`src/rtl/update_scheduler.sv`:
```
// Frame-level update scheduler. On entry into vertical blank it snapshots the object
// requests and grants the update window to one object at a time, lowest index first.
module update_scheduler #(
  parameter int N_REQ     = 4,
  parameter int VER_FIELD = 1023,
  parameter int TIMEOUT   = 4096
) (
  input  logic             clock,
  input  logic             reset,
  input  logic [10:0]      display_row,
  input  logic [N_REQ-1:0] req,
  input  logic [N_REQ-1:0] done,
  input  logic             clear_overrun,
  output logic [N_REQ-1:0] grant,
  output logic             busy,
  output logic             frame_tick,
  output logic [15:0]      frame_count,
  output logic [N_REQ-1:0] overrun
);

  localparam int CW = $clog2(TIMEOUT) + 1;
  localparam int IW = (N_REQ > 1) ? $clog2(N_REQ) : 1;
  localparam logic [10:0]   VF   = 11'(VER_FIELD);
  localparam logic [CW-1:0] TLIM = CW'(TIMEOUT - 1);

  typedef enum logic [1:0] {S_IDLE, S_SCAN, S_GRANT, S_END} state_e;

  state_e           state_q, state_d;
  logic             vb, vb_q;
  logic [N_REQ-1:0] pending_q, pending_d;
  logic [N_REQ-1:0] grant_q, grant_d;
  logic [N_REQ-1:0] ov_q, ov_d;
  logic             busy_q, busy_d;
  logic             tick_q, tick_d;
  logic [15:0]      frame_count_q, frame_count_d;
  logic [CW-1:0]    cnt_q, cnt_d;
  logic [IW-1:0]    idx_q, idx_d;
  logic [IW-1:0]    pick;

  assign vb = display_row > VF;

  // Lowest set pending bit wins; scanning downward leaves the lowest index last.
  always_comb begin
    pick = '0;
    for (int k = N_REQ - 1; k >= 0; k--)
      if (pending_q[k]) pick = IW'(k);
  end

  always_comb begin
    state_d       = state_q;
    pending_d     = pending_q;
    grant_d       = grant_q;
    busy_d        = busy_q;
    tick_d        = 1'b0;
    frame_count_d = frame_count_q;
    cnt_d         = cnt_q;
    idx_d         = idx_q;
    ov_d          = clear_overrun ? '0 : ov_q;
    case (state_q)
      S_IDLE: begin
        if (vb && !vb_q) begin
          pending_d = req;
          busy_d    = 1'b1;
          state_d   = S_SCAN;
        end
      end
      S_SCAN: begin
        if (pending_q == '0) begin
          state_d = S_END;
        end else if (!vb) begin
          ov_d      = ov_d | pending_q;
          pending_d = '0;
          state_d   = S_END;
        end else begin
          pending_d[pick] = 1'b0;
          grant_d         = N_REQ'(1) << pick;
          idx_d           = pick;
          cnt_d           = '0;
          state_d         = S_GRANT;
        end
      end
      S_GRANT: begin
        cnt_d = cnt_q + 1'b1;
        // done beats timeout beats vblank abort
        if (done[idx_q]) begin
          grant_d = '0;
          state_d = S_SCAN;
        end else if (cnt_q == TLIM) begin
          grant_d     = '0;
          ov_d[idx_q] = 1'b1;
          state_d     = S_SCAN;
        end else if (!vb) begin
          grant_d     = '0;
          ov_d        = ov_d | pending_q;
          ov_d[idx_q] = 1'b1;
          pending_d   = '0;
          state_d     = S_END;
        end
      end
      S_END: begin
        tick_d        = 1'b1;
        frame_count_d = frame_count_q + 16'd1;
        busy_d        = 1'b0;
        state_d       = S_IDLE;
      end
      default: state_d = S_IDLE;
    endcase
  end

  always_ff @(posedge clock or negedge reset) begin
    if (!reset) begin
      state_q       <= S_IDLE;
      vb_q          <= 1'b0;
      pending_q     <= '0;
      grant_q       <= '0;
      busy_q        <= 1'b0;
      tick_q        <= 1'b0;
      frame_count_q <= '0;
      cnt_q         <= '0;
      idx_q         <= '0;
      ov_q          <= '0;
    end else begin
      state_q       <= state_d;
      vb_q          <= vb;
      pending_q     <= pending_d;
      grant_q       <= grant_d;
      busy_q        <= busy_d;
      tick_q        <= tick_d;
      frame_count_q <= frame_count_d;
      cnt_q         <= cnt_d;
      idx_q         <= idx_d;
      ov_q          <= ov_d;
    end
  end

  assign grant       = grant_q;
  assign busy        = busy_q;
  assign frame_tick  = tick_q;
  assign frame_count = frame_count_q;
  assign overrun     = ov_q;

endmodule

```
`config.mk`:
```
export PLATFORM = ihp-sg13g2
export DESIGN_NAME = update_scheduler
export DESIGN_NICKNAME = d
export VERILOG_FILES = /design/src/rtl/update_scheduler.sv
export SDC_FILE = /design/constraint.sdc
export NUM_CORES = 1
export LEC_CHECK = 0
export ABC_AREA = 1
export BUFFER_PORTS_ARGS = -buffer_cell sg13g2_buf_1
export CORE_ASPECT_RATIO = 1.5
export CORE_MARGIN = 24
export CORE_UTILIZATION = 50
export CTS_CLUSTER_DIAMETER = 100
export CTS_CLUSTER_SIZE = 7
export DETAILED_ROUTE_END_ITERATION = 10
export PLACE_DENSITY = 0.88
export SLEW_MARGIN = 10
export SYNTH_ARGS = -nofsm -noshare
export SYNTH_HDL_FRONTEND = slang
export SYNTH_SLANG_ARGS = --single-unit
export TNS_END_PERCENT = 5
```
`constraint.sdc`:
```
create_clock -name clock -period 1.6 [get_ports clock]
set_clock_uncertainty 0.15 [all_clocks]
set_input_delay 0.24 -clock clock [delete_from_list [all_inputs] [get_ports clock]]
set_output_delay 0.24 -clock clock [all_outputs]
set_load 0.05 [all_outputs]
```
==> metrics.cfg <==
[status]
status = finished clean

[grt]
grt_pass1_wl_um = 12700
antenna_found_initial = 0
grt_usage = 0.0563
grt_start_max_net_pins = 9
grt_overflow = 0
grt_pass1_vias = 2060

[power]
leakagePower_uw = 0.230
irDropWorstVdd_mv = 11.0
powerDensity_nw_per_um2 = 798

[clock_tree]
cts_tree = done
clk_latency_ns = 0.23
htreeDepth = 3
cts_buffers = 9
root_buffer = buf_4
clk_path_buf_depth = 2
path_clk_slew_ns = 0.05
numClockSinks = 48

[die]
fp.dieH_um = 163
core_um2 = 8370
row_count = 29
die-area_um2 = 20300
io_pins = 48
taps = 0
start_util = 0.527
die_x_um = 125

[timing]
fin_crit_sh = 0.977
hold_violations = 0
setup_violations = 0
report.final.slew_viol_count = 0
rsz0062_at_grt = yes
relSlewSlack = 0.841
fmax_mhz = 640
setup_ws_ns = 0.0374
drv_fanout = 0
period_minus_slack_ns = 1.56
tightest_slew_ns = 0.399

[place]
portBuffers = 37
gp_congestion = 0.502
preCtsSetupSlack_ns = 0.0459
dp.cells = 355
hpwlAfterDp_um = 6360

[yosys]
syn_area_um2 = 4410
yosysSeqAreaShare = 0.533
synth.mux.area_fraction = 0
synth.avg_cell_area_um2 = 15.0
synthDistinctLibCells = 23
synth_flop_cell = dfrbpq_1
synth_comb_area_leader = simple AND/OR/NAND/NOR gates
ys_warn_count = 1
synth.net_count = 316
synthSimpleGateAreaFrac = 0.262
synth-xor-area-share = 0.0428
synth_compound_area_frac = 0.103
ys_ff_latch = 48
synthCells = 294

[drt]
drc = 0
route.metal4.wl_um = 358
metal3RoutedLength_um = 2950
vias_per_cell = 5.75
detail-route-antenna-nets = 0
wl_per_cell_um = 21.3
metal2_length_um = 4610
num_vias = 2138
drt_iter0_markers = 140
routed_wl_um = 7920
drt_first_pass_iters = 4

[setup_path]
cp-end-kind = register
regToRegSetupSlack_ns = 0.04
r2r-start = frame_count[1]
arrival_ns = 1.53
worst_ep_required_time_ns = 1.56
start_kind = register
r2r_cells = 8
r2r_end = frame_count[14]
critPathMaxFanout = 4
worstSetupPathType = register to register

[job]
cap_violations = 0

[layout]
fin_nets = 389
drive_above_1_share = 0.0699
area_delta_synth_final_pct = 14.8
antennaDiodeCount = 0
fin_cells = 372

[hold_path]
hold_end = pending_q[0]
hold_class = input port to register
min-delay-start = req[0]
holdPathStages = 4

## cell usage in the layout, fill, tap and decap left out, drive strengths merged, types with 3 or more instances in the layout
cell    count
nand4       5
a22oi       3
xor2        3
buf        80
inv        45
nand3      28
a21oi      12
nor3        7
xnor2      10
nand2b      5
o21ai      30
nor2       24
nor2b       4
nand2      61
dfrbpq     48
## cells by family after synthesis
group	after synthesis
AOI/OAI and AO/OA	48
xor gates and xnor gates	13
buffers and inverters	47
DFF	48
and+or+nand+nor	138
## layer usage
metal   share of wire  up-vias  GRT usage
Metal1              -     1151          -
Metal3           0.37       65     0.0720
Metal2           0.58      922      0.165
Metal5              0        -          0
Metal4          0.045        0          0
## final cells by class
cell class              count  area (um^2)
fillers                   452         3300
flip-flops and latches     48         2360
multi-input cells         199         1810
repair buffers             64          470
inverters                  45          245
clock buffers              16          181
## where the power goes
part           total (uW)  switching (uW)  internal (uW)
clock                 515             259            256
combinational        1300             919            379
sequential           2230             155           2070
## stage by stage
stage,total power (uW),area [um^2],setup TNS (ns),hold slack [ns],utilization
3_5_place_dp,3540,4860,0,0.133,0.581
5_1_grt,4270,5060,-1.36,0.125,0.605
6_report,4040,5060,0,0.121,0.605
2_1_floorplan,3150,4420,0,0.114,-
3_3_place_gp,3500,4860,0,0.124,0.581
4_1_cts,4050,5050,0,0.111,0.603
## critical path, cell delays in order, from the launching register on
cell and delay [ns]:
dfrbpq_2 0.21, nand3_1 0.12, nor2_2 0.09, nand4_1 0.16, nor3_2 0.14, nand4_1 0.17, nor3_2 0.18, nand2_1 0.11
xnor2_1 0.11
## cells in the mapped netlist, types with 2 or more instances
master / instances / share of area
buf_1: 2 / 0.0033
nor3_1: 3 / 0.0062
nor2_1: 24 / 0.039
nor2b_1: 4 / 0.0082
nand3_1: 28 / 0.058
inv_1: 45 / 0.056
a221oi_1: 2 / 0.0066
nand4_1: 5 / 0.012
a22oi_1: 3 / 0.0074
nand2_1: 57 / 0.094
a21oi_1: 12 / 0.025
xnor2_1: 10 / 0.033
nor3_2: 4 / 0.015
o21ai_1: 30 / 0.062
xor2_1: 3 / 0.0099
nand2b_1: 5 / 0.010
nand2_2: 4 / 0.0099
dfrbpq_1: 48 / 0.53
## state kept, by name (all words and copies together), names as in the netlist, 2 cells and up
name,cells
state_q,2
cnt_q,13
idx_q,2
pending_q,4
frame_count,16
grant,4
overrun,4
## how the worst max path moves through the flow
stage                        start              end  slack [ns]  cells after the start
finish              frame_count[1]  frame_count[14]        0.04                      8
global placement          cnt_q[1]       overrun[2]        0.06                     10
CTS                 frame_count[1]  frame_count[14]       0.002                      8
global route              cnt_q[2]     pending_q[0]       -0.12                     11
detailed placement        cnt_q[1]     pending_q[0]        0.05                     11
floorplan           frame_count[3]  frame_count[14]       0.005                      8
## what timing repair did
action / CTS / global route
setup buffers: 0 / 1
hold buffers: 0 / 0
hold endpoints to repair: 0 / 0
endpoints found under the setup margin: 0 / 26
resized for setup: 0 / 4
(Power assumes the default switching activity.)
